**src/rtl/aux_pkg.sv**
```systemverilog
// -----------------------------------------------------------------------------
// aux_pkg
// Shared types and encodings for the AUX native request controller.
//   state_e           : controller FSM states
//   AUX_CMD_NATIVE_*  : 4-bit AUX request command nibbles (header byte [7:4])
//   AUX_REPLY_*       : reply code carried in bits [5:4] of the first reply byte
//   EQ_CMD_*          : command encodings on the eq_cmd input
// -----------------------------------------------------------------------------
package aux_pkg;

  typedef enum logic [2:0] {
    S_IDLE,
    S_COLLECT,
    S_SEND_HDR,
    S_SEND_DATA,
    S_WAIT_REPLY,
    S_RX_DATA,
    S_ACK,
    S_FAIL
  } state_e;

  localparam logic [3:0] AUX_CMD_NATIVE_WR = 4'b1000;
  localparam logic [3:0] AUX_CMD_NATIVE_RD = 4'b1001;

  localparam logic [1:0] AUX_REPLY_ACK   = 2'b00;
  localparam logic [1:0] AUX_REPLY_NACK  = 2'b01;
  localparam logic [1:0] AUX_REPLY_DEFER = 2'b10;

  localparam logic [1:0] EQ_CMD_WR = 2'b00;
  localparam logic [1:0] EQ_CMD_RD = 2'b01;

endpackage

```
**src/rtl/aux_byte_fifo.sv**
```systemverilog
// -----------------------------------------------------------------------------
// aux_byte_fifo
// DEPTH x 8 write-data buffer. Reads are non-destructive: the read pointer
// walks the stored bytes and can be rewound to replay the whole payload.
// Ports:
//   clk, rst   : clock, async active-high reset (pointers only)
//   clr        : drop all contents (both pointers to 0)
//   wr_en      : store wr_data at the write pointer (ignored when full)
//   rd_en      : advance the read pointer
//   rewind     : return the read pointer to the first byte
//   rd_data    : byte at the read pointer
//   rd_ptr     : current read index
//   count      : number of bytes stored
// -----------------------------------------------------------------------------
module aux_byte_fifo #(
  parameter int DEPTH = 16
) (
  input  logic                       clk,
  input  logic                       rst,
  input  logic                       clr,
  input  logic                       wr_en,
  input  logic [7:0]                 wr_data,
  input  logic                       rd_en,
  input  logic                       rewind,
  output logic [7:0]                 rd_data,
  output logic [$clog2(DEPTH)-1:0]   rd_ptr,
  output logic [$clog2(DEPTH):0]     count
);

  localparam int PTR_W = $clog2(DEPTH);
  localparam logic [PTR_W:0] FULL_CNT = (PTR_W + 1)'(DEPTH);

  logic [7:0]       mem_q [DEPTH];
  logic [PTR_W:0]   wr_ptr_q, wr_ptr_d;
  logic [PTR_W-1:0] rd_ptr_q, rd_ptr_d;
  logic             wr_fire;

  assign wr_fire = wr_en && !clr && (wr_ptr_q < FULL_CNT);

  always_comb begin
    wr_ptr_d = wr_ptr_q;
    rd_ptr_d = rd_ptr_q;
    if (clr) begin
      wr_ptr_d = '0;
      rd_ptr_d = '0;
    end else begin
      if (wr_fire) wr_ptr_d = wr_ptr_q + (PTR_W + 1)'(1);
      if (rewind)      rd_ptr_d = '0;
      else if (rd_en)  rd_ptr_d = rd_ptr_q + PTR_W'(1);
    end
  end

  always_ff @(posedge clk or posedge rst) begin
    if (rst) begin
      wr_ptr_q <= '0;
      rd_ptr_q <= '0;
    end else begin
      wr_ptr_q <= wr_ptr_d;
      rd_ptr_q <= rd_ptr_d;
    end
  end

  // Storage has no reset; validity is tracked by the pointers.
  always_ff @(posedge clk) begin
    if (wr_fire) mem_q[wr_ptr_q[PTR_W-1:0]] <= wr_data;
  end

  assign rd_data = mem_q[rd_ptr_q];
  assign rd_ptr  = rd_ptr_q;
  assign count   = wr_ptr_q;

endmodule

```
**src/rtl/aux_native_req_ctrl.sv**
```systemverilog
// -----------------------------------------------------------------------------
// aux_native_req_ctrl
// Accepts one native AUX request from the channel-EQ FSM, buffers its write
// payload, serialises header + payload to the AUX PHY, parses the sink reply,
// retries on timeout (and on DEFER when enabled) and reports ack / failure.
// Configuration macro:
//   AUX_DEFER_RETRY_EN : defined   -> DEFER replies retry like a timeout
//                        undefined -> DEFER replies fail immediately
// Ports:
//   clk, rst                 : clock, async active-high reset
//   eq_transaction_vld       : request / write-data valid from the EQ FSM
//   eq_cmd, eq_address       : command (00 wr, 01 rd, 1x illegal), DPCD address
//   eq_len, eq_data          : byte count minus 1, write data byte
//   aux_tx_byte/vld/last     : request byte stream to the PHY
//   aux_tx_ready             : PHY takes a byte when vld & ready
//   aux_rx_byte/vld/last     : reply byte stream from the PHY
//   ctrl_rd_data/vld         : read reply data, one cycle per byte
//   ctrl_ack_flag            : one-cycle pulse, transaction acknowledged
//   ctrl_native_failed       : one-cycle pulse, transaction failed
//   busy                     : high from acceptance until the ack/fail pulse
// Handshake: a tx byte transfers on a rising edge where aux_tx_vld and
// aux_tx_ready are both high; aux_tx_vld/byte/last hold steady until then.
// -----------------------------------------------------------------------------
module aux_native_req_ctrl
  import aux_pkg::*;
#(
  parameter int FIFO_DEPTH  = 16,
  parameter int TIMEOUT_CYC = 40,
  parameter int MAX_RETRY   = 7
) (
  input  logic        clk,
  input  logic        rst,
  input  logic        eq_transaction_vld,
  input  logic [1:0]  eq_cmd,
  input  logic [19:0] eq_address,
  input  logic [7:0]  eq_len,
  input  logic [7:0]  eq_data,
  output logic [7:0]  aux_tx_byte,
  output logic        aux_tx_vld,
  input  logic        aux_tx_ready,
  output logic        aux_tx_last,
  input  logic [7:0]  aux_rx_byte,
  input  logic        aux_rx_vld,
  input  logic        aux_rx_last,
  output logic [7:0]  ctrl_rd_data,
  output logic        ctrl_rd_vld,
  output logic        ctrl_ack_flag,
  output logic        ctrl_native_failed,
  output logic        busy
);

  localparam int LEN_W = $clog2(FIFO_DEPTH);
  localparam int CNT_W = LEN_W + 1;
  localparam int TMR_W = $clog2(TIMEOUT_CYC);
  localparam int RTY_W = $clog2(MAX_RETRY + 1);
  localparam logic [7:0]       MAX_LEN  = 8'(FIFO_DEPTH - 1);
  localparam logic [TMR_W-1:0] TMR_LAST = TMR_W'(TIMEOUT_CYC - 1);
  localparam logic [RTY_W-1:0] RTY_MAX  = RTY_W'(MAX_RETRY);

  state_e           state_q, state_d;
  logic             cmd_rd_q, cmd_rd_d;
  logic [19:0]      addr_q, addr_d;
  logic [LEN_W-1:0] len_q, len_d;
  logic [1:0]       hdr_idx_q, hdr_idx_d;
  logic [TMR_W-1:0] timer_q, timer_d;
  logic [RTY_W-1:0] retry_cnt_q, retry_cnt_d;
  logic [CNT_W-1:0] rx_cnt_q, rx_cnt_d;
  logic             busy_q, busy_d;
  logic             ack_q, ack_d;
  logic             fail_q, fail_d;
  logic             rd_vld_q, rd_vld_d;
  logic [7:0]       rd_data_q, rd_data_d;

  logic             fifo_wr, fifo_rd, fifo_rewind, fifo_clr;
  logic [7:0]       fifo_rd_data;
  logic [LEN_W-1:0] fifo_rd_ptr;
  logic [CNT_W-1:0] fifo_cnt;
  logic [CNT_W-1:0] len_plus1;
  logic             data_last;
  logic             retry_req;

  aux_byte_fifo #(.DEPTH(FIFO_DEPTH)) u_fifo (
    .clk     (clk),
    .rst     (rst),
    .clr     (fifo_clr),
    .wr_en   (fifo_wr),
    .wr_data (eq_data),
    .rd_en   (fifo_rd),
    .rewind  (fifo_rewind),
    .rd_data (fifo_rd_data),
    .rd_ptr  (fifo_rd_ptr),
    .count   (fifo_cnt)
  );

  assign len_plus1 = {1'b0, len_q} + CNT_W'(1);
  assign data_last = (fifo_rd_ptr == len_q);

  // Tx stream is a decode of registered state only, so it drops with reset.
  always_comb begin
    aux_tx_vld  = 1'b0;
    aux_tx_byte = 8'h00;
    aux_tx_last = 1'b0;
    case (state_q)
      S_SEND_HDR: begin
        aux_tx_vld = 1'b1;
        case (hdr_idx_q)
          2'd0:    aux_tx_byte = {cmd_rd_q ? AUX_CMD_NATIVE_RD : AUX_CMD_NATIVE_WR, addr_q[19:16]};
          2'd1:    aux_tx_byte = addr_q[15:8];
          2'd2:    aux_tx_byte = addr_q[7:0];
          default: aux_tx_byte = 8'(len_q);
        endcase
        aux_tx_last = (hdr_idx_q == 2'd3) && cmd_rd_q;
      end
      S_SEND_DATA: begin
        aux_tx_vld  = 1'b1;
        aux_tx_byte = fifo_rd_data;
        aux_tx_last = data_last;
      end
      default: ;
    endcase
  end

  always_comb begin
    state_d     = state_q;
    cmd_rd_d    = cmd_rd_q;
    addr_d      = addr_q;
    len_d       = len_q;
    hdr_idx_d   = hdr_idx_q;
    timer_d     = timer_q;
    retry_cnt_d = retry_cnt_q;
    rx_cnt_d    = rx_cnt_q;
    rd_vld_d    = 1'b0;
    rd_data_d   = 8'h00;
    fifo_wr     = 1'b0;
    fifo_rd     = 1'b0;
    fifo_rewind = 1'b0;
    fifo_clr    = 1'b0;
    retry_req   = 1'b0;

    case (state_q)
      S_IDLE: begin
        if (eq_transaction_vld) begin
          cmd_rd_d    = (eq_cmd == EQ_CMD_RD);
          addr_d      = eq_address;
          len_d       = eq_len[LEN_W-1:0];
          hdr_idx_d   = 2'd0;
          retry_cnt_d = '0;
          rx_cnt_d    = '0;
          if (eq_cmd[1] || (eq_len > MAX_LEN)) begin
            state_d = S_FAIL;
          end else if (eq_cmd == EQ_CMD_RD) begin
            state_d = S_SEND_HDR;
          end else begin
            fifo_wr = 1'b1;  // accepting cycle carries data[0]
            state_d = S_COLLECT;
          end
        end
      end
      S_COLLECT: begin
        if (fifo_cnt == len_plus1) begin
          state_d = S_SEND_HDR;
        end else if (eq_transaction_vld) begin
          fifo_wr = 1'b1;
          if (fifo_cnt + CNT_W'(1) == len_plus1) state_d = S_SEND_HDR;
        end
      end
      S_SEND_HDR: begin
        if (aux_tx_ready) begin
          if (hdr_idx_q == 2'd3) begin
            hdr_idx_d = 2'd0;
            timer_d   = '0;
            state_d   = cmd_rd_q ? S_WAIT_REPLY : S_SEND_DATA;
          end else begin
            hdr_idx_d = hdr_idx_q + 2'd1;
          end
        end
      end
      S_SEND_DATA: begin
        if (aux_tx_ready) begin
          fifo_rd = 1'b1;
          if (data_last) begin
            timer_d = '0;
            state_d = S_WAIT_REPLY;
          end
        end
      end
      S_WAIT_REPLY: begin
        // A reply byte takes priority over a timeout on the same cycle.
        if (aux_rx_vld) begin
          case (aux_rx_byte[5:4])
            AUX_REPLY_ACK: begin
              if (!cmd_rd_q || aux_rx_last) state_d = S_ACK;
              else                          state_d = S_RX_DATA;
            end
            AUX_REPLY_NACK: state_d = S_FAIL;
            AUX_REPLY_DEFER: begin
`ifdef AUX_DEFER_RETRY_EN
              retry_req = 1'b1;
`else
              state_d = S_FAIL;
`endif
            end
            default: state_d = S_FAIL;
          endcase
        end else if (timer_q == TMR_LAST) begin
          retry_req = 1'b1;
        end else begin
          timer_d = timer_q + TMR_W'(1);
        end
      end
      S_RX_DATA: begin
        if (aux_rx_vld) begin
          // Bytes beyond the requested length are consumed but not forwarded.
          if (rx_cnt_q < len_plus1) begin
            rd_vld_d  = 1'b1;
            rd_data_d = aux_rx_byte;
            rx_cnt_d  = rx_cnt_q + CNT_W'(1);
          end
          if (aux_rx_last) state_d = S_ACK;
        end
      end
      S_ACK, S_FAIL: begin
        fifo_clr = 1'b1;
        state_d  = S_IDLE;
      end
      default: state_d = S_IDLE;
    endcase

    // Retry resends the identical request: header restarts, payload replays.
    if (retry_req) begin
      if (retry_cnt_q < RTY_MAX) begin
        retry_cnt_d = retry_cnt_q + RTY_W'(1);
        hdr_idx_d   = 2'd0;
        fifo_rewind = 1'b1;
        state_d     = S_SEND_HDR;
      end else begin
        state_d = S_FAIL;
      end
    end

    busy_d = (state_d != S_IDLE) && (state_d != S_ACK) && (state_d != S_FAIL);
    ack_d  = (state_d == S_ACK);
    fail_d = (state_d == S_FAIL);
  end

  always_ff @(posedge clk or posedge rst) begin
    if (rst) begin
      state_q     <= S_IDLE;
      cmd_rd_q    <= 1'b0;
      addr_q      <= '0;
      len_q       <= '0;
      hdr_idx_q   <= 2'd0;
      timer_q     <= '0;
      retry_cnt_q <= '0;
      rx_cnt_q    <= '0;
      busy_q      <= 1'b0;
      ack_q       <= 1'b0;
      fail_q      <= 1'b0;
      rd_vld_q    <= 1'b0;
      rd_data_q   <= 8'h00;
    end else begin
      state_q     <= state_d;
      cmd_rd_q    <= cmd_rd_d;
      addr_q      <= addr_d;
      len_q       <= len_d;
      hdr_idx_q   <= hdr_idx_d;
      timer_q     <= timer_d;
      retry_cnt_q <= retry_cnt_d;
      rx_cnt_q    <= rx_cnt_d;
      busy_q      <= busy_d;
      ack_q       <= ack_d;
      fail_q      <= fail_d;
      rd_vld_q    <= rd_vld_d;
      rd_data_q   <= rd_data_d;
    end
  end

  assign busy               = busy_q;
  assign ctrl_ack_flag      = ack_q;
  assign ctrl_native_failed = fail_q;
  assign ctrl_rd_vld        = rd_vld_q;
  assign ctrl_rd_data       = rd_data_q;

endmodule

```
**config.mk**
```make
export PLATFORM = asap7
export DESIGN_NAME = aux_native_req_ctrl
export DESIGN_NICKNAME = d
export VERILOG_FILES = /design/src/rtl/aux_pkg.sv /design/src/rtl/aux_byte_fifo.sv /design/src/rtl/aux_native_req_ctrl.sv
export SDC_FILE = /design/constraint.sdc
export NUM_CORES = 1
export LEC_CHECK = 0
export BUFFER_PORTS_ARGS = -buffer_cell BUFx2_ASAP7_75t_R
export CAP_MARGIN = 25
export CORE_MARGIN = 2
export CORE_UTILIZATION = 40
export CORNER = BC
export DETAILED_ROUTE_END_ITERATION = 10
export GPL_TIMING_DRIVEN = 0
export HOLD_SLACK_MARGIN = 2.0
export PLACE_DENSITY_LB_ADDON = 0.08
export REMOVE_ABC_BUFFERS = 1
export SYNTH_ARGS = -nofsm -noshare
export SYNTH_HDL_FRONTEND = slang
export SYNTH_SLANG_ARGS = --single-unit
```
**constraint.sdc**
```tcl
# times in ps, capacitances in fF
create_clock -name clk -period 350 [get_ports clk]
set_clock_uncertainty 20 [all_clocks]
set_input_delay 35 -clock clk [delete_from_list [all_inputs] [get_ports clk]]
set_output_delay 35 -clock clk [all_outputs]
set_load 2 [all_outputs]
```
Word level (Yosys, flattened, before mapping)
Memory sizes are Yosys's and may differ from the RTL's.
Cells that the tools add are included.
Word-level totals
  register bits: 65
  RAM bits: 128
  input bits: 52
  output and inout port bits: 22
  word-level logic and storage cells: 149
  memories: 1
Operators by class
  add/subtract/negate cells: 7
  $lt $le $gt $ge: 4
  equality and inequality tests: 28
  muxes and demuxes: 72
  reduce and logical (&&, ||, !) cells: 22
Memory list
  u_fifo.mem_q: depth 16, bits a word 8, read ports 1, clocked after memory_dff 0, wr ports 1, line aux_byte_fifo.sv:33  | logic [7:0] mem_q [DEPTH];
Operator list (count)
  $mux W3: 20
  $mux W6: 6
  $mux W5: 5
  $mux W8: 3
  $pmux W8 S3: 1
  $pmux W3 S7: 1
  $mux W1: 20
  $eq A3 B3 Y1 const B: 6
  $ne A2 B2 Y1 const B: 9
  $pmux W6 S3: 1
  $pmux W8 S2: 1
  $mux W2: 7
  $mux W4: 3
  $add A5 B1 Y5 const B: 2
  $eq A5 B5 Y1: 2
  $pmux W5 S2: 1
  $reduce_bool A3 Y1: 3
  $gt A8 B4 Y1 const B: 1
  $reduce_and A7 Y1: 1
  $add A6 B1 Y6 const B: 1
  $eq A3 B2 Y1 const B: 2
  $eq A6 B6 Y1 const B: 1
  $ne A3 B3 Y1 const B: 2
  $add A4 B1 Y5 const B: 1
  21 further kinds: 33

Longest topological paths before layout
Gate-level depths: netlist of run 1.
  word-level depth: 10
  gate-level depth with buffers: 10
  gate-level depth less buffers: 7

Cells and area by module
From an unflattened synthesis of run 1, not the netlist that was laid out.
Second synthesis, totals
  cell total of the unflattened synthesis: 1162
  area, all modules: 147.593 sq um
By module, submodules not included
  aux_byte_fifo: instances 1, cells each 784, area an instance 96.403 sq um, seq. area each 40.737 sq um
  aux_native_req_ctrl: instances 1, cells each 378, area an instance 51.190 sq um, seq. area each 21.228 sq um

Least setup slack after synthesis of run 1
No wires, ideal clock.
  kind: flip-flop to flip-flop
  start point: register len_q[1]
  end point: memory u_fifo.mem_q[3][6]
  library setup time: 15.0 ps
  data arrival time: 256.7 ps
  required time: 315.0 ps
  path slack: 58.3 ps
  stages on the path, launching flop included: 10
  buffers on the path: 2
  clock period less this slack: 291.7 ps
  cells stage by stage: DFFASRHQNx1 BUFx6f OR4x1 XNOR2x1 AND5x2 AO31x2 AOI211x1 BUFx6f NOR2x1 AO21x2
Between the ends
  longest elaborated chain between the ends: 8
RTL lines
  start: declaration: line aux_native_req_ctrl.sv:63  | logic [LEN_W-1:0] len_q, len_d;
  start signal: assignment: line aux_native_req_ctrl.sv:265  | len_q <= len_d;
  $add A4 B1 Y5: line aux_native_req_ctrl.sv:95  | assign len_plus1 = {1'b0, len_q} + CNT_W'(1);
  $eq A5 B5 Y1: line aux_native_req_ctrl.sv:160  | if (fifo_cnt == len_plus1) begin
  $mux W1: line aux_native_req_ctrl.sv:160
  $pmux W1 S2: line aux_native_req_ctrl.sv:140  | case (state_q)
  $logic_and A1 B1 Y1 (2 in a row): line aux_byte_fifo.sv:38  | assign wr_fire = wr_en && !clr && (wr_ptr_q < FULL_CNT);
  $mux W1: line aux_byte_fifo.sv:65  | if (wr_fire) mem_q[wr_ptr_q[PTR_W-1:0]] <= wr_data;
  $mux W1 (implied by the code): line aux_byte_fifo.sv:65
  end: declaration: line aux_byte_fifo.sv:33
No other way between the ends.

Worst setup path in the final report of run 1
  start point: register u_fifo.rd_ptr_q[0], in the netlist u_fifo.rd_ptr[0]
  end point: output port aux_tx_byte[2]
Between the ends
  longest elaborated chain between the ends: 2
RTL lines
  start: declaration: line aux_byte_fifo.sv:35  | logic [PTR_W-1:0] rd_ptr_q, rd_ptr_d;
  start signal: assignment: line aux_byte_fifo.sv:59  | rd_ptr_q <= rd_ptr_d;
  $mem_v2 Z16 W8
  $pmux W8 S2: line aux_native_req_ctrl.sv:103  | case (state_q)
  end: declaration: line aux_native_req_ctrl.sv:38  | output logic [7:0] aux_tx_byte,
No other way between the ends.

==> results of run 1 <==
==> metal layers <==
| layer | part of all wire [%] | vias up | track usage (%) |
|---|---|---|---|
| M7 | 0 | - | 0 |
| M6 | 0 | 0 | 0 |
| M5 | 2.4 | 0 | 1.804 |
| M4 | 5.0 | 70 | 1.793 |
| M3 | 50 | 440 | 17.08 |
| M2 | 43 | 6232 | 19.10 |
| M1 | - | 4275 | - |
==> kinds of logic (layout without fill, tap and decap cells) <==
| kind of cell | Yosys count | after routing | synth area share (%) |
|---|---|---|---|
| XOR/XNOR | 21 | 21 | 2.317 |
| other | 1 | 65 | 0.02971 |
| flip-flops | 193 | 193 | 42.09 |
| AO/OA/AOI/OAI | 319 | 319 | 23.32 |
| adder cells (fa/ha/maj) | 1 | 1 | 0.08913 |
| buffers and inverters | 189 | 429 | 7.883 |
| AND/OR/NAND/NOR | 401 | 401 | 24.27 |
==> metrics by stage <==
| step | utilization, % | TNS (ps) |
|---|---|---|
| global placement | 42.21 | -7400 |
| global route | 49.54 | -96.72 |
| detailed placement | 42.91 | -2393 |
| CTS | 49.50 | -12.36 |
| floorplan | - | -3764 |
| finish | 49.54 | -19.79 |
==> cell usage after synthesis, types with 2 or more instances <==
| library cell | n | area share [%] |
|---|---|---|
| AND2x2 | 23 | 1.4 |
| AND3x1 | 48 | 2.9 |
| AND4x1 | 6 | 0.42 |
| AND5x1 | 2 | 0.16 |
| AO211x2 | 5 | 0.79 |
| AO21x1 | 57 | 3.4 |
| AO21x2 | 8 | 0.55 |
| AO22x1 | 2 | 0.18 |
| AO32x1 | 3 | 0.24 |
| AOI21x1 | 6 | 0.48 |
| BUFx2 | 57 | 2.8 |
| BUFx3 | 15 | 0.89 |
| BUFx6f | 10 | 0.99 |
| DFFASRHQNx1 | 65 | 17 |
| DFFHQNx1 | 128 | 25 |
| INVx1 | 107 | 3.2 |
| NAND2x1 | 212 | 13 |
| NOR2x1 | 18 | 1.1 |
| OA211x2 | 71 | 5.6 |
| OA21x2 | 143 | 9.9 |
| OAI21x1 | 17 | 1.3 |
| OAI22x1 | 3 | 0.30 |
| OR2x2 | 19 | 1.1 |
| OR3x1 | 55 | 3.3 |
| OR3x2 | 2 | 0.14 |
| OR4x1 | 14 | 0.97 |
| XNOR2x1 | 3 | 0.36 |
| XNOR2x2 | 15 | 1.6 |
| XOR2x2 | 3 | 0.33 |
==> final timing paths <==
kind,endpoint,startpoint,slack (ps),depth (start not counted)
setup reg to reg,u_fifo.mem_q[9][4],len_q[0],18,8
hold reg to reg,retry_cnt_q[2],retry_cnt_q[2],18,1
max in group asynchronous,u_fifo.rd_ptr[3],rst,243,7
min in group asynchronous,ctrl_rd_data[6],rst,10,7
hold / removal,ctrl_ack_flag,eq_len[6],9,6
setup / recovery,aux_tx_byte[2],u_fifo.rd_ptr[0],-6,10
==> registers in the layout, summed over array words and instances, names as in the netlist, 2 cells and up <==
register,cells
u_fifo.mem_q,128
addr_q,20
ctrl_rd_data,8
timer_q,6
rx_cnt_q,5
u_fifo.count,5
len_q,4
u_fifo.rd_ptr,4
retry_cnt_q,3
state_q,3
hdr_idx_q,2
==> worst min-delay path: cells and delay by family <==
family,cells,cell delay (ps)
buffers and inverters,1,10
and+or+nand+nor,3,42
AOI/OAI and AO/OA,2,20
==> report_power, final <==
group	leakage, nW	switching (W)	internal [W]
Combinational	85.3	0.000860	0.00111
Clock	5.85	0.000347	0.000450
Sequential	24.0	0.000210	0.00113
Total	115	0.00142	0.00268
==> repair_timing <==
item,CTS,global route
endpoints found under the hold margin,204,0
pin swaps,12,13
gates resized for setup,30,4
endpoints found under the setup margin,84,28
setup buffers,23,0
cloned,7,0
hold buffers,177,0
==> final cells by class <==
class | count | area [um^2] | share of cell area (%)
multi-input combinational | 742 | 73.85 | 41.26
sequential | 193 | 61.97 | 34.62
timing repair buffer | 290 | 24.65 | 13.78
clock buffer | 24 | 5.293 | 2.957
inverter | 107 | 4.753 | 2.656
tap | 140 | 4.082 | 2.281
tie | 65 | 2.843 | 1.589
clock inverter | 8 | 1.531 | 0.8554
==> impl_results.html, run 1 <==
<table>
<tr><th>Metric</th><th>Value</th></tr>
<tr><th colspan="2">Outcome</th></tr>
<tr><td>Status</td><td>finished, violations left</td></tr>
<tr><td>Violated checks</td><td>setup timing</td></tr>
<tr><th colspan="2">Timing</th></tr>
<tr><td>Maximum achievable frequency</td><td>between 2000 and 3000 MHz</td></tr>
<tr><td>Worst slew pin tran</td><td>118.7 ps</td></tr>
<tr><td>Least setup slack across all paths after layout</td><td>-5.926 ps</td></tr>
<tr><td>Hold violation total from the final report</td><td>0</td></tr>
<tr><td>Post-route clock period utilization</td><td>101.7%</td></tr>
<tr><td>Total setup violations reported at the end of the flow</td><td>6</td></tr>
<tr><td>Slew Limit Headroom</td><td>~63%</td></tr>
<tr><td>Shortest period the worst path allows</td><td>around 360 ps</td></tr>
<tr><td>Number of max-slew violations in the final report</td><td>0</td></tr>
<tr><td>RSZ-0062 raised after global routing</td><td>yes</td></tr>
<tr><td>Hold WS</td><td>approximately 8.7 ps</td></tr>
<tr><th colspan="2">Placement</th></tr>
<tr><td>RePlAce Congestion</td><td>0.5632</td></tr>
<tr><td>Placed cell area</td><td>155.0 um^2</td></tr>
<tr><td>Total of buffers placed on input and output ports</td><td>73</td></tr>
<tr><td>Total instance count after detailed placement</td><td>roughly 1,300</td></tr>
<tr><td>Final HPWL DP</td><td>~2.2 mm</td></tr>
<tr><td>Placement Setup Slack</td><td>-133.8 ps</td></tr>
<tr><th colspan="2">Routing</th></tr>
<tr><td>Detailed-route wire length per cell</td><td>2.351 um</td></tr>
<tr><td>M2 WL</td><td>roughly 1.6 mm</td></tr>
<tr><td>DRC violation count after routing</td><td>0</td></tr>
<tr><td>Total number of vias</td><td>between 10,000 and 15,000</td></tr>
<tr><td>Number of antenna-violating nets in the routed design</td><td>0</td></tr>
<tr><td>Post-DR vias/cell</td><td>approximately 7.0</td></tr>
<tr><td>Wire length on M4</td><td>186 um</td></tr>
<tr><td>Number of design-rule violations left by the first detailed-router iteration</td><td>222</td></tr>
<tr><td>DR WL M3</td><td>1.840 mm</td></tr>
<tr><td>Post-Route WL</td><td>between 3 and 4 mm</td></tr>
<tr><td>Initial DRT Pass Iterations</td><td>4</td></tr>
<tr><th colspan="2">Synth</th></tr>
<tr><td>Instance count of the mapped netlist</td><td>1,125</td></tr>
<tr><td>Count of yosys warnings during synthesis</td><td>1</td></tr>
<tr><td>Mean Syn Cell Area</td><td>0.1309 um^2</td></tr>
<tr><td>Post-synth design cell area</td><td>roughly 150 um^2</td></tr>
<tr><td>Cell variety after synth</td><td>37</td></tr>
<tr><td>Portion of the post-synthesis area used by sequential elements</td><td>about 42%</td></tr>
<tr><td>Asr flop ratio synth</td><td>between 30 and 40%</td></tr>
<tr><td>Post-synthesis sequential element count</td><td>between 150 and 200</td></tr>
<tr><td>Primary flip-flop cell chosen by synthesis mapping</td><td>DFFHQNx1</td></tr>
<tr><th colspan="2">Critical path</th></tr>
<tr><td>Largest delay share family, worst path</td><td>buffers and inverters</td></tr>
<tr><td>Largest fanout on the critical path</td><td>7</td></tr>
<tr><td>Required time of the worst setup path</td><td>around 300 ps</td></tr>
<tr><td>WP data arrival</td><td>around 300 ps</td></tr>
<tr><td>CP max-delay cell</td><td>DFFASRHQNx1</td></tr>
<tr><td>Type of origin of the critical path</td><td>flip-flop</td></tr>
<tr><td>Cell-by-cell trace of the critical path</td><td>BUFx3, BUFx12f, BUFx16f, NAND2x2, OA211x2, OR3x1, AND3x1, OA21x2, AO21x1, BUFx3</td></tr>
<tr><td>Type of the worst setup path</td><td>flip-flop to output pin</td></tr>
<tr><td>Largest incremental delay on the critical path</td><td>approximately 49 ps</td></tr>
<tr><td>Kind of end point of the critical path</td><td>output pin</td></tr>
<tr><td>Buffers and inverters on the worst path</td><td>4</td></tr>
<tr><td>Most common cell on crit path</td><td>BUFx3</td></tr>
<tr><th colspan="2">Die</th></tr>
<tr><td>Die Height</td><td>23.19 um</td></tr>
<tr><td>Horizontal extent of the die</td><td>between 20 and 25 um</td></tr>
<tr><td>Starting Density</td><td>around 40%</td></tr>
<tr><td>I/O pin count</td><td>74</td></tr>
<tr><td>Standard-cell rows</td><td>70</td></tr>
<tr><td>Core Area</td><td>361.3 um^2</td></tr>
<tr><td>Die area</td><td>537.5 um^2</td></tr>
<tr><th colspan="2">GRT</th></tr>
<tr><td>Total congestion overflow</td><td>0</td></tr>
<tr><td>Number of global-route vias before repair</td><td>about 9,700</td></tr>
<tr><td>Largest net degree at the start of global routing</td><td>35</td></tr>
<tr><td>First-pass GRT wire length</td><td>approximately 5.5 mm</td></tr>
<tr><td>Total GRT Usage</td><td>8.220%</td></tr>
<tr><th colspan="2">Cells and area</th></tr>
<tr><td>Layout overhead on the synthesized area</td><td>21.56%</td></tr>
<tr><td>Fillers</td><td>1,922</td></tr>
<tr><td>Fraction of final layout cells sized beyond drive strength 1</td><td>between 40% and 50%</td></tr>
<tr><td>ANT cells</td><td>0</td></tr>
<tr><td>Most used cells in the layout excluding fill and tap cells</td><td>BUFx2 (247), NAND2x1 (210), OA21x2 (143), DFFHQNx1 (128), INVx1 (103)</td></tr>
<tr><td>Most common cell after layout, fill and taps aside</td><td>BUFx2</td></tr>
<tr><td>Non-filler cells, final</td><td>around 1,600</td></tr>
<tr><td>Total Nets Final</td><td>~1,500</td></tr>
<tr><td>Final cell area excluding filler cells</td><td>between 150 and 200 um^2</td></tr>
<tr><th colspan="2">Clock tree</th></tr>
<tr><td>CTS Root Cell</td><td>BUFx4</td></tr>
<tr><td>Total CTS buffers</td><td>17</td></tr>
<tr><td>TritonCTS clock tree</td><td>done</td></tr>
<tr><td>Number of buffers between clock root and the deepest sink</td><td>2</td></tr>
<tr><td># H-tree levels</td><td>4</td></tr>
<tr><td>Number of clock sinks</td><td>slightly below 200</td></tr>
<tr><td>Clock input transition at the sequential cells of the worst setup and hold paths</td><td>14 ps</td></tr>
<tr><td>Worst-Skew Late Latency</td><td>approximately 66 ps</td></tr>
<tr><th colspan="2">Pwr</th></tr>
<tr><td>LEAKAGE</td><td>about 120 nW</td></tr>
<tr><td>Max rail drop VDD</td><td>~5800 uV</td></tr>
<tr><td>PnR Total Power</td><td>between 0.004 and 0.005 W</td></tr>
<tr><td>Cell Pwr Density</td><td>22,910 mW/mm^2</td></tr>
<tr><th colspan="2">Flow run</th></tr>
<tr><td>Max-cap check violation count</td><td>0</td></tr>
<tr><th colspan="2">Min path</th></tr>
<tr><td>Path class of the lowest-slack min-delay path</td><td>primary input to flip-flop</td></tr>
</table>
(Power assumes the default switching activity.)
==> inputs of run 2 (changes only) <==
--- a/config.mk
+++ b/config.mk
@@ -11,7 +11,7 @@
 export CORE_UTILIZATION = 40
 export CORNER = BC
 export DETAILED_ROUTE_END_ITERATION = 10
-export GPL_TIMING_DRIVEN = 0
+export GPL_TIMING_DRIVEN = 1
 export HOLD_SLACK_MARGIN = 2.0
 export PLACE_DENSITY_LB_ADDON = 0.08
 export REMOVE_ABC_BUFFERS = 1
==> impl_results.html, run 2 (synthesis results as in run 1) <==
<table>
<tr><th>Metric</th><th>Value</th></tr>
<tr><th colspan="2">Placement</th></tr>
<tr><td>RePlAce Congestion</td><td>0.5553 (was 0.5632)</td></tr>
<tr><td>Placed cell area</td><td>155.2 um^2 (was 155.0 um^2)</td></tr>
<tr><td>Total of buffers placed on input and output ports</td><td>73 (unchanged)</td></tr>
<tr><td>Final HPWL DP</td><td>2.287 mm (was 2.180 mm)</td></tr>
<tr><th colspan="2">Routing</th></tr>
<tr><td>Number of design-rule violations left by the first detailed-router iteration</td><td>204 (was 222)</td></tr>
<tr><td>Detailed-route wire length per cell</td><td>2.328 um (was 2.351 um)</td></tr>
<tr><td>Initial DRT Pass Iterations</td><td>3 (was 4)</td></tr>
<tr><td>Post-DR vias/cell</td><td>7.041 (was 7.022)</td></tr>
<tr><td>DRC violation count after routing</td><td>0 (unchanged)</td></tr>
<tr><td>Number of antenna-violating nets in the routed design</td><td>0 (unchanged)</td></tr>
<tr><td>Post-Route WL</td><td>3.651 mm (was 3.688 mm)</td></tr>
<tr><td>Total number of vias</td><td>11,041 (was 11,017)</td></tr>
<tr><th colspan="2">Cells and area</th></tr>
<tr><td>Multi-input combinational cell area</td><td>73.61 um^2 (was 73.85 um^2)</td></tr>
<tr><td>Layout overhead on the synthesized area</td><td>19.58% (was 21.56%)</td></tr>
<tr><td>Area taken by flip-flops and latches</td><td>61.97 um^2 (unchanged)</td></tr>
<tr><td>Most common cell after layout, fill and taps aside</td><td>BUFx2 (unchanged)</td></tr>
<tr><td>Fraction of final layout cells sized beyond drive strength 1</td><td>43.00% (was 43.95%)</td></tr>
<tr><td>Total Nets Final</td><td>1,467 (was 1,468)</td></tr>
<tr><td>Final cell area excluding filler cells</td><td>176.1 um^2 (was 179.0 um^2)</td></tr>
<tr><td>Fillers</td><td>1,950 (was 1,922)</td></tr>
<tr><td>ANT cells</td><td>0 (unchanged)</td></tr>
<tr><td>Most used cells in the layout excluding fill and tap cells</td><td>BUFx2 (244), NAND2x1 (212), OA21x2 (143), DFFHQNx1 (128), INVx1 (106) (was BUFx2 (247), NAND2x1 (210), OA21x2 (143), DFFHQNx1 (128), INVx1 (103))</td></tr>
<tr><td>Largest register FFs</td><td>128 (unchanged)</td></tr>
<tr><th colspan="2">GRT</th></tr>
<tr><td>First-pass GRT wire length</td><td>5.384 mm (was 5.509 mm)</td></tr>
<tr><td>Largest net degree at the start of global routing</td><td>56 (was 35)</td></tr>
<tr><td>Number of global-route vias before repair</td><td>9,571 (was 9,711)</td></tr>
<tr><td>Total GRT Usage</td><td>7.938% (was 8.220%)</td></tr>
<tr><td>Total congestion overflow</td><td>0 (unchanged)</td></tr>
<tr><th colspan="2">Die</th></tr>
<tr><td>Horizontal extent of the die</td><td>23.19 um (unchanged)</td></tr>
<tr><td>Die Height</td><td>23.19 um (unchanged)</td></tr>
<tr><td>I/O pin count</td><td>74 (unchanged)</td></tr>
<tr><td>Core Area</td><td>361.3 um^2 (unchanged)</td></tr>
<tr><td>Die area</td><td>537.5 um^2 (unchanged)</td></tr>
<tr><td>Starting Density</td><td>40.75% (unchanged)</td></tr>
<tr><td>Standard-cell rows</td><td>70 (unchanged)</td></tr>
<tr><th colspan="2">Clock tree</th></tr>
<tr><td>CTS Root Cell</td><td>BUFx4 (unchanged)</td></tr>
<tr><td>Number of clock sinks</td><td>193 (unchanged)</td></tr>
<tr><td>Total CTS buffers</td><td>17 (unchanged)</td></tr>
<tr><td># H-tree levels</td><td>4 (unchanged)</td></tr>
<tr><td>TritonCTS clock tree</td><td>done (unchanged)</td></tr>
<tr><td>Clock input transition at the sequential cells of the worst setup and hold paths</td><td>14 ps (about the same)</td></tr>
<tr><td>Number of buffers between clock root and the deepest sink</td><td>2 (unchanged)</td></tr>
<tr><td>Worst-Skew Late Latency</td><td>65 ps (was 66 ps)</td></tr>
<tr><th colspan="2">Pwr</th></tr>
<tr><td>Cell Pwr Density</td><td>22,620 mW/mm^2 (was 22,910 mW/mm^2)</td></tr>
<tr><td>Max rail drop VDD</td><td>5839 uV (was 5777 uV)</td></tr>
<tr><td>LEAKAGE</td><td>111.9 nW (was 115.2 nW)</td></tr>
<tr><th colspan="2">Critical path</th></tr>
<tr><td>Type of the worst setup path</td><td>flip-flop to output pin (unchanged)</td></tr>
<tr><td>R2R depth</td><td>7 (was 8)</td></tr>
<tr><td>Reg2reg end</td><td>u_fifo.mem_q[2][6] (was u_fifo.mem_q[9][4])</td></tr>
<tr><td>Kind of end point of the critical path</td><td>output pin (unchanged)</td></tr>
<tr><td>WP data arrival</td><td>287 ps (was 301 ps)</td></tr>
<tr><td>Reg-to-reg startpoint</td><td>len_q[2] (was len_q[0])</td></tr>
<tr><td>Largest fanout on the critical path</td><td>8 (was 7)</td></tr>
<tr><td>Largest incremental delay on the critical path</td><td>46 ps (was 49 ps)</td></tr>
<tr><td>Type of origin of the critical path</td><td>flip-flop (unchanged)</td></tr>
<tr><td>Cell-by-cell trace of the critical path</td><td>BUFx6f, BUFx12f, NAND2x1, OA211x2, OR3x1, AND3x1, OA21x2, AO21x1, BUFx3 (was BUFx3, BUFx12f, BUFx16f, NAND2x2, OA211x2, OR3x1, AND3x1, OA21x2, AO21x1, BUFx3)</td></tr>
<tr><td>Required time of the worst setup path</td><td>295 ps (about the same)</td></tr>
<tr><td>CP max-delay cell</td><td>DFFASRHQNx1 (unchanged)</td></tr>
<tr><td>FF-to-FF setup slack</td><td>32 ps (was 18 ps)</td></tr>
<tr><th colspan="2">Flow run</th></tr>
<tr><td>Max-cap check violation count</td><td>0 (unchanged)</td></tr>
<tr><th colspan="2">Timing</th></tr>
<tr><td>Post-route clock period utilization</td><td>97.63% (was 101.7%)</td></tr>
<tr><td>Total setup violations reported at the end of the flow</td><td>0 (was 6)</td></tr>
<tr><td>Number of max-slew violations in the final report</td><td>0 (unchanged)</td></tr>
<tr><td>Slew Limit Headroom</td><td>31.69% (was 62.91%)</td></tr>
<tr><td>RSZ-0062 raised after global routing</td><td>yes (unchanged)</td></tr>
<tr><td>Shortest period the worst path allows</td><td>341.7 ps (was 355.9 ps)</td></tr>
<tr><td>Maximum achievable frequency</td><td>2926 MHz (was 2810 MHz)</td></tr>
<tr><td>Worst slew pin tran</td><td>218.6 ps (was 118.7 ps)</td></tr>
<tr><td>Final setup TNS</td><td>0 ps (was -19.79 ps)</td></tr>
<tr><td>Hold violation total from the final report</td><td>0 (unchanged)</td></tr>
<tr><th colspan="2">Min path</th></tr>
<tr><td>Path class of the lowest-slack min-delay path</td><td>primary input to async pin (was primary input to flip-flop)</td></tr>
<tr><th colspan="2">Outcome</th></tr>
<tr><td>Status</td><td>completed (was finished, violations left)</td></tr>
</table>
run 2: power breakdown:
part / internal, W / switching, W
logic: 0.00108 / 0.000893
registers: 0.00113 / 0.000185
clock network: 0.000381 / 0.000316
run 2: area by class of cell:
type                    instances  share of cell area, %
inverters                     107                  2.675
multi-input cells             742                  41.81
tie cells                      65                  1.615
clock buffers                  25                  2.683
clock inverters                 7                 0.3230
flip-flops and latches        193                  35.20
well taps                     140                  2.319
repair buffers                289                  13.37
run 2: what timing repair did:
item | in CTS | in global routing
hold buffers | 172 | 0
setup endpoints to repair | 8 | 8
pin swaps | 0 | 8
setup buffers | 4 | 3
gates cloned | 0 | 10
endpoints found under the hold margin | 223 | 0
resized for setup | 0 | 39
run 2: layer usage:
layer | vias to the layer above | global-route usage [%] | wire length, um
M1 | 4273 | - | -
M7 | - | 0 | 0
M2 | 6267 | 19.76 | 1636
M3 | 446 | 15.67 | 1761
M4 | 55 | 1.505 | 192
M6 | 0 | 0 | 0
M5 | 0 | 1.611 | 61
run 2: worst max-delay path by stage:
stage,depth (start not counted),end,start,slack [ps]
detailed placement,7,u_fifo.mem_q[0][2],len_q[2],34
finish,9,aux_tx_byte[5],u_fifo.rd_ptr[0],8
global placement,7,u_fifo.mem_q[2][2],len_q[2],37
global route,10,aux_tx_byte[1],u_fifo.rd_ptr[0],-1
CTS,9,aux_tx_byte[5],u_fifo.rd_ptr[0],0.1
floorplan,7,timer_q[5],u_fifo.rd_ptr[0],-203
run 2: critical path: cells and delay by family, from the launching register on:
kind	cells	cell delay, ps
simple gates	3	45
compound gates	3	65
flops	1	46
buf+inv	3	54
run 2: per-stage QoR:
| stage | std cells | utilization [%] | setup WS (ps) | hold slack (ps) | total power, W |
|---|---|---|---|---|---|
| after global routing | 1568 | 48.73 | -1.037 | 3.939 | 0.004112 |
| after global placement | 1347 | 42.95 | 37.47 | 17.94 | 0.003070 |
| after detailed placement | 1347 | 42.95 | 33.79 | 17.98 | 0.003068 |
| after CTS | 1555 | 48.00 | 0.1163 | 2.411 | 0.003876 |
| after floorplan | 1107 | - | -202.5 | 16.20 | 0.002773 |
| final | 1568 | 48.73 | 8.278 | 1.644 | 0.003983 |
==> inputs of run 3 (changes only) <==
--- a/config.mk
+++ b/config.mk
@@ -5,11 +5,13 @@
 export SDC_FILE = /design/constraint.sdc
 export NUM_CORES = 1
 export LEC_CHECK = 0
+export ABC_AREA = 1
 export BUFFER_PORTS_ARGS = -buffer_cell BUFx2_ASAP7_75t_R
 export CAP_MARGIN = 25
 export CORE_MARGIN = 2
 export CORE_UTILIZATION = 40
 export CORNER = BC
+export CTS_CLUSTER_SIZE = 24
 export DETAILED_ROUTE_END_ITERATION = 10
 export GPL_TIMING_DRIVEN = 1
 export HOLD_SLACK_MARGIN = 2.0
==> impl_results.html, run 3 <==
<table>
<tr><th>Metric</th><th>Value</th></tr>
<tr><th colspan="2">Cells and area</th></tr>
<tr><td>Total Nets Final</td><td>1,713 (was 1,467)</td></tr>
<tr><td>Most used cells in the layout excluding fill and tap cells</td><td>BUFx2 (240), INVx1 (228), OAI21x1 (168), AO21x1 (152), NAND2x1 (150) (was BUFx2 (244), NAND2x1 (212), OA21x2 (143), DFFHQNx1 (128), INVx1 (106))</td></tr>
<tr><td>Multi-input combinational cell area</td><td>94.46 um^2 (was 73.61 um^2)</td></tr>
<tr><td>ANT cells</td><td>0 (unchanged)</td></tr>
<tr><td>Fillers</td><td>2,296 (was 1,950)</td></tr>
<tr><td>Fraction of final layout cells sized beyond drive strength 1</td><td>27.03% (was 43.00%)</td></tr>
<tr><td>Area taken by flip-flops and latches</td><td>61.97 um^2 (unchanged)</td></tr>
<tr><td>Final cell area excluding filler cells</td><td>202.6 um^2 (was 176.1 um^2)</td></tr>
<tr><td>Layout overhead on the synthesized area</td><td>15.02% (was 19.58%)</td></tr>
<tr><td>Largest register FFs</td><td>128 (unchanged)</td></tr>
<tr><td>Final core utilization</td><td>46.62% (was 48.73%)</td></tr>
<tr><td>Most common cell after layout, fill and taps aside</td><td>BUFx2 (unchanged)</td></tr>
<tr><th colspan="2">Routing</th></tr>
<tr><td>Post-Route WL</td><td>4.338 mm (was 3.651 mm)</td></tr>
<tr><td>Number of antenna-violating nets in the routed design</td><td>0 (unchanged)</td></tr>
<tr><td>DR WL M3</td><td>2.168 mm (was 1.761 mm)</td></tr>
<tr><td>Post-DR vias/cell</td><td>6.918 (was 7.041)</td></tr>
<tr><td>Number of design-rule violations left by the first detailed-router iteration</td><td>170 (was 204)</td></tr>
<tr><td>Total number of vias</td><td>12,632 (was 11,041)</td></tr>
<tr><td>DRC violation count after routing</td><td>0 (unchanged)</td></tr>
<tr><td>Wire length on M4</td><td>252 um (was 192 um)</td></tr>
<tr><td>Detailed-route wire length per cell</td><td>2.376 um (was 2.328 um)</td></tr>
<tr><td>M2 WL</td><td>1.829 mm (was 1.636 mm)</td></tr>
<tr><td>Initial DRT Pass Iterations</td><td>4 (was 3)</td></tr>
<tr><th colspan="2">Synth</th></tr>
<tr><td>Area share of xor/xnor cells in the synthesized design</td><td>1.929% (was 2.317%)</td></tr>
<tr><td>Leading post-synthesis cells by instance count</td><td>INVx1 (228), OAI21x1 (168), AO21x1 (152) (was NAND2x1 (212), OA21x2 (143), DFFHQNx1 (128))</td></tr>
<tr><td>Most used standard cell by instance count after synthesis</td><td>INVx1 (was NAND2x1)</td></tr>
<tr><td>Mean Syn Cell Area</td><td>0.1257 um^2 (was 0.1309 um^2)</td></tr>
<tr><td>Primary flip-flop cell chosen by synthesis mapping</td><td>DFFHQNx1 (unchanged)</td></tr>
<tr><td>Synthesized-area fraction occupied by ao, oa, aoi and oai cells</td><td>25.02% (was 23.32%)</td></tr>
<tr><td>Adder and majority cell fraction of the synthesized area</td><td>0% (was 0.08913%)</td></tr>
<tr><td>Largest family of logic cells by synthesized area</td><td>simple AND/OR/NAND/NOR gates (unchanged)</td></tr>
<tr><td>Post-synth design cell area</td><td>176.1 um^2 (was 147.2 um^2)</td></tr>
<tr><td>Cell variety after synth</td><td>39 (was 37)</td></tr>
<tr><td>Asr flop ratio synth</td><td>33.68% (unchanged)</td></tr>
<tr><td>Post-synthesis sequential element count</td><td>193 (unchanged)</td></tr>
<tr><td>Instance count of the mapped netlist</td><td>1,401 (was 1,125)</td></tr>
<tr><td>Largest cells by area after synthesis</td><td>DFFHQNx1 (21%), DFFASRHQNx1 (14%), NAND3x1 (11%), OAI21x1 (11%), AO21x1 (7.6%) (was DFFHQNx1 (25%), DFFASRHQNx1 (17%), NAND2x1 (13%), OA21x2 (9.9%), OA211x2 (5.6%))</td></tr>
<tr><td>Portion of the post-synthesis area used by sequential elements</td><td>35.19% (was 42.09%)</td></tr>
<tr><td>Count of yosys warnings during synthesis</td><td>1 (unchanged)</td></tr>
<tr><td>Share of the synthesized area in the top cell type</td><td>21.19% (was 25.35%)</td></tr>
<tr><td>Synth area leader</td><td>DFFHQNx1 (unchanged)</td></tr>
<tr><td>Area share of and/or/nand/nor cells after synthesis</td><td>26.65% (was 24.27%)</td></tr>
<tr><th colspan="2">Critical path</th></tr>
<tr><td>Type of origin of the critical path</td><td>flip-flop (unchanged)</td></tr>
<tr><td>Buffers and inverters on the worst path</td><td>4 (was 3)</td></tr>
<tr><td>WP data arrival</td><td>283 ps (was 287 ps)</td></tr>
<tr><td>Most common cell on crit path</td><td>OA21x2</td></tr>
<tr><td>Type of the worst setup path</td><td>flip-flop to output pin (unchanged)</td></tr>
<tr><td>Kind of end point of the critical path</td><td>output pin (unchanged)</td></tr>
<tr><td>CP max-delay cell</td><td>DFFASRHQNx1 (unchanged)</td></tr>
<tr><td>Required time of the worst setup path</td><td>295 ps (about the same)</td></tr>
<tr><td>Largest fanout on the critical path</td><td>19 (was 8)</td></tr>
<tr><td>Cell-by-cell trace of the critical path</td><td>BUFx6f, INVx3, BUFx4f, OA21x2, OA21x2, NOR2x1, AO21x1, OAI22x1, AO22x1, BUFx2 (was BUFx6f, BUFx12f, NAND2x1, OA211x2, OR3x1, AND3x1, OA21x2, AO21x1, BUFx3)</td></tr>
<tr><td>Largest delay share family, worst path</td><td>compound AO/OA/AOI/OAI gates (unchanged)</td></tr>
<tr><td>Largest incremental delay on the critical path</td><td>43 ps (was 46 ps)</td></tr>
<tr><th colspan="2">Placement</th></tr>
<tr><td>Total of buffers placed on input and output ports</td><td>73 (unchanged)</td></tr>
<tr><td>Final HPWL DP</td><td>2.710 mm (was 2.287 mm)</td></tr>
<tr><td>RePlAce Congestion</td><td>0.5561 (was 0.5553)</td></tr>
<tr><td>Placement Setup Slack</td><td>12.94 ps (was 33.79 ps)</td></tr>
<tr><td>Placed cell area</td><td>183.9 um^2 (was 155.2 um^2)</td></tr>
<tr><th colspan="2">Pwr</th></tr>
<tr><td>Sequential share of power</td><td>29.2% (was 33.0%)</td></tr>
<tr><td>Internal Dissipation</td><td>0.002571 W (was 0.002589 W)</td></tr>
<tr><td>Proportion of total power due to net switching</td><td>41.44% (was 35.00%)</td></tr>
<tr><td>P_sw</td><td>0.001819 W (was 0.001394 W)</td></tr>
<tr><td>PnR Total Power</td><td>0.004390 W (was 0.003983 W)</td></tr>
<tr><td>Share of power burned in combinational logic</td><td>53.4% (was 49.5%)</td></tr>
<tr><td>Max rail drop VDD</td><td>7446 uV (was 5839 uV)</td></tr>
<tr><td>Cell Pwr Density</td><td>21,670 mW/mm^2 (was 22,620 mW/mm^2)</td></tr>
<tr><td>Clock share of power</td><td>17.4% (was 17.5%)</td></tr>
<tr><td>LEAKAGE</td><td>119.7 nW (was 111.9 nW)</td></tr>
<tr><th colspan="2">Clock tree</th></tr>
<tr><td>Total CTS buffers</td><td>17 (unchanged)</td></tr>
<tr><td>Clock input transition at the sequential cells of the worst setup and hold paths</td><td>14 ps (about the same)</td></tr>
<tr><td>Number of clock sinks</td><td>193 (unchanged)</td></tr>
<tr><td>Number of buffers between clock root and the deepest sink</td><td>2 (unchanged)</td></tr>
<tr><td>TritonCTS clock tree</td><td>done (unchanged)</td></tr>
<tr><td>CTS Root Cell</td><td>BUFx4 (unchanged)</td></tr>
<tr><td>Worst-Skew Late Latency</td><td>69 ps (was 65 ps)</td></tr>
<tr><td># H-tree levels</td><td>4 (unchanged)</td></tr>
<tr><th colspan="2">Die</th></tr>
<tr><td>I/O pin count</td><td>74 (unchanged)</td></tr>
<tr><td>Die Height</td><td>24.98 um (was 23.19 um)</td></tr>
<tr><td>Starting Density</td><td>40.53% (was 40.75%)</td></tr>
<tr><td>Core Area</td><td>434.5 um^2 (was 361.3 um^2)</td></tr>
<tr><td>Horizontal extent of the die</td><td>24.98 um (was 23.19 um)</td></tr>
<tr><td>Die area</td><td>624.1 um^2 (was 537.5 um^2)</td></tr>
<tr><td>Standard-cell rows</td><td>77 (was 70)</td></tr>
<tr><th colspan="2">Flow run</th></tr>
<tr><td>Max-cap check violation count</td><td>0 (unchanged)</td></tr>
<tr><th colspan="2">Timing</th></tr>
<tr><td>Worst slew pin tran</td><td>155.1 ps (was 218.6 ps)</td></tr>
<tr><td>Hold violation total from the final report</td><td>0 (unchanged)</td></tr>
<tr><td>RSZ-0062 raised after global routing</td><td>no (was yes)</td></tr>
<tr><td>Final setup TNS</td><td>0 ps (unchanged)</td></tr>
<tr><td>Maximum achievable frequency</td><td>2962 MHz (was 2926 MHz)</td></tr>
<tr><td>Post-route clock period utilization</td><td>96.47% (was 97.63%)</td></tr>
<tr><td>Number of max-slew violations in the final report</td><td>0 (unchanged)</td></tr>
<tr><td>Least setup slack across all paths after layout</td><td>12.36 ps (was 8.278 ps)</td></tr>
<tr><td>Slew Limit Headroom</td><td>51.54% (was 31.69%)</td></tr>
<tr><td>Shortest period the worst path allows</td><td>337.6 ps (was 341.7 ps)</td></tr>
<tr><td>Total setup violations reported at the end of the flow</td><td>0 (unchanged)</td></tr>
<tr><th colspan="2">GRT</th></tr>
<tr><td>Largest net degree at the start of global routing</td><td>66 (was 56)</td></tr>
<tr><td>Number of global-route vias before repair</td><td>11,578 (was 9,571)</td></tr>
<tr><td>Total GRT Usage</td><td>8.315% (was 7.938%)</td></tr>
<tr><td>First-pass GRT wire length</td><td>6.482 mm (was 5.384 mm)</td></tr>
<tr><td>Total congestion overflow</td><td>0 (unchanged)</td></tr>
<tr><th colspan="2">Min path</th></tr>
<tr><td>Path class of the lowest-slack min-delay path</td><td>primary input to flip-flop (was primary input to async pin)</td></tr>
<tr><th colspan="2">Outcome</th></tr>
<tr><td>Status</td><td>completed (unchanged)</td></tr>
</table>
## run 3: cell count changes in the layout (fill, tap and decap cells not counted), moves of 69 or more
cell	delta
OA21x2	-82
AO21x1	+95
NAND3x1	+124
OAI21x1	+151
OA211x2	-69
INVx1	+122
## run 3: cell type report
type,instances,area share (%)
repair inverters,1,0.02159
clock buffers,27,2.764
well taps,154,2.217
tie cells,65,1.404
clock inverters,3,0.07918
multi-input cells,866,46.63
flip-flops and latches,193,30.59
inverters,230,5.003
repair buffers,287,11.29
## run 3: logic make-up (layout without fill, tap and decap cells)
kind of cell	after synthesis	in the layout
compound gates	421	421
xor+xnor	21	21
buf+inv	341	548
flops	193	193
other cells	1	65
simple gates	424	424
## run 3: metal layers
layer	part of all wire [%]	GRT usage, %	up-vias
M1	-	-	4937
M2	42	19.54	7150
M3	50	17.09	477
M4	5.8	1.915	68
M5	2.0	1.773	0
M6	0	0	0
M7	0	0	-
## run 3: what timing repair did
item / in CTS / in global routing
setup buffers: 0 / 3
gates cloned: 0 / 3
hold buffers: 158 / 6
hold endpoints to repair: 219 / 6
setup endpoints to repair: 1 / 8
gates resized for setup: 1 / 17
## run 3: worst min-delay path, cell delays in order
cell	delay [ps]
BUFx2	11
BUFx2	12
BUFx2	12
BUFx2	12
AO21x1	13
BUFx2	12
## run 3: path summary, 6_finish.rpt
check	from	to	slack [ps]	cells past startpoint
min in group asynchronous	rst	ctrl_rd_data[3]	7	4
worst max register to register	len_q[2]	u_fifo.mem_q[2][7]	13	10
worst max-delay path	u_fifo.rd_ptr[0]	aux_tx_byte[6]	12	10
worst min register to register	u_fifo.mem_q[11][4]	u_fifo.mem_q[11][4]	23	3
worst min-delay path	eq_address[14]	addr_q[14]	6	6
max in group asynchronous	rst	u_fifo.count[0]	227	5
## run 3: metrics by stage
stage	hold WS, ps	std cells
2_1_floorplan	16.31	1354
3_3_place_gp	22.17	1626
3_5_place_dp	22.51	1626
4_1_cts	2.125	1814
5_1_grt	2.019	1826
6_report	5.763	1826
## run 3: power by group through the flow
stage	Sequential, W	Clock [W]	Combinational (W)
global route	0.00130	0.000797	0.00245
CTS	0.00129	0.000774	0.00230
global placement	0.00131	0	0.00220
floorplan	0.00136	0	0.00173
detailed placement	0.00131	0	0.00219
finish	0.00128	0.000764	0.00234
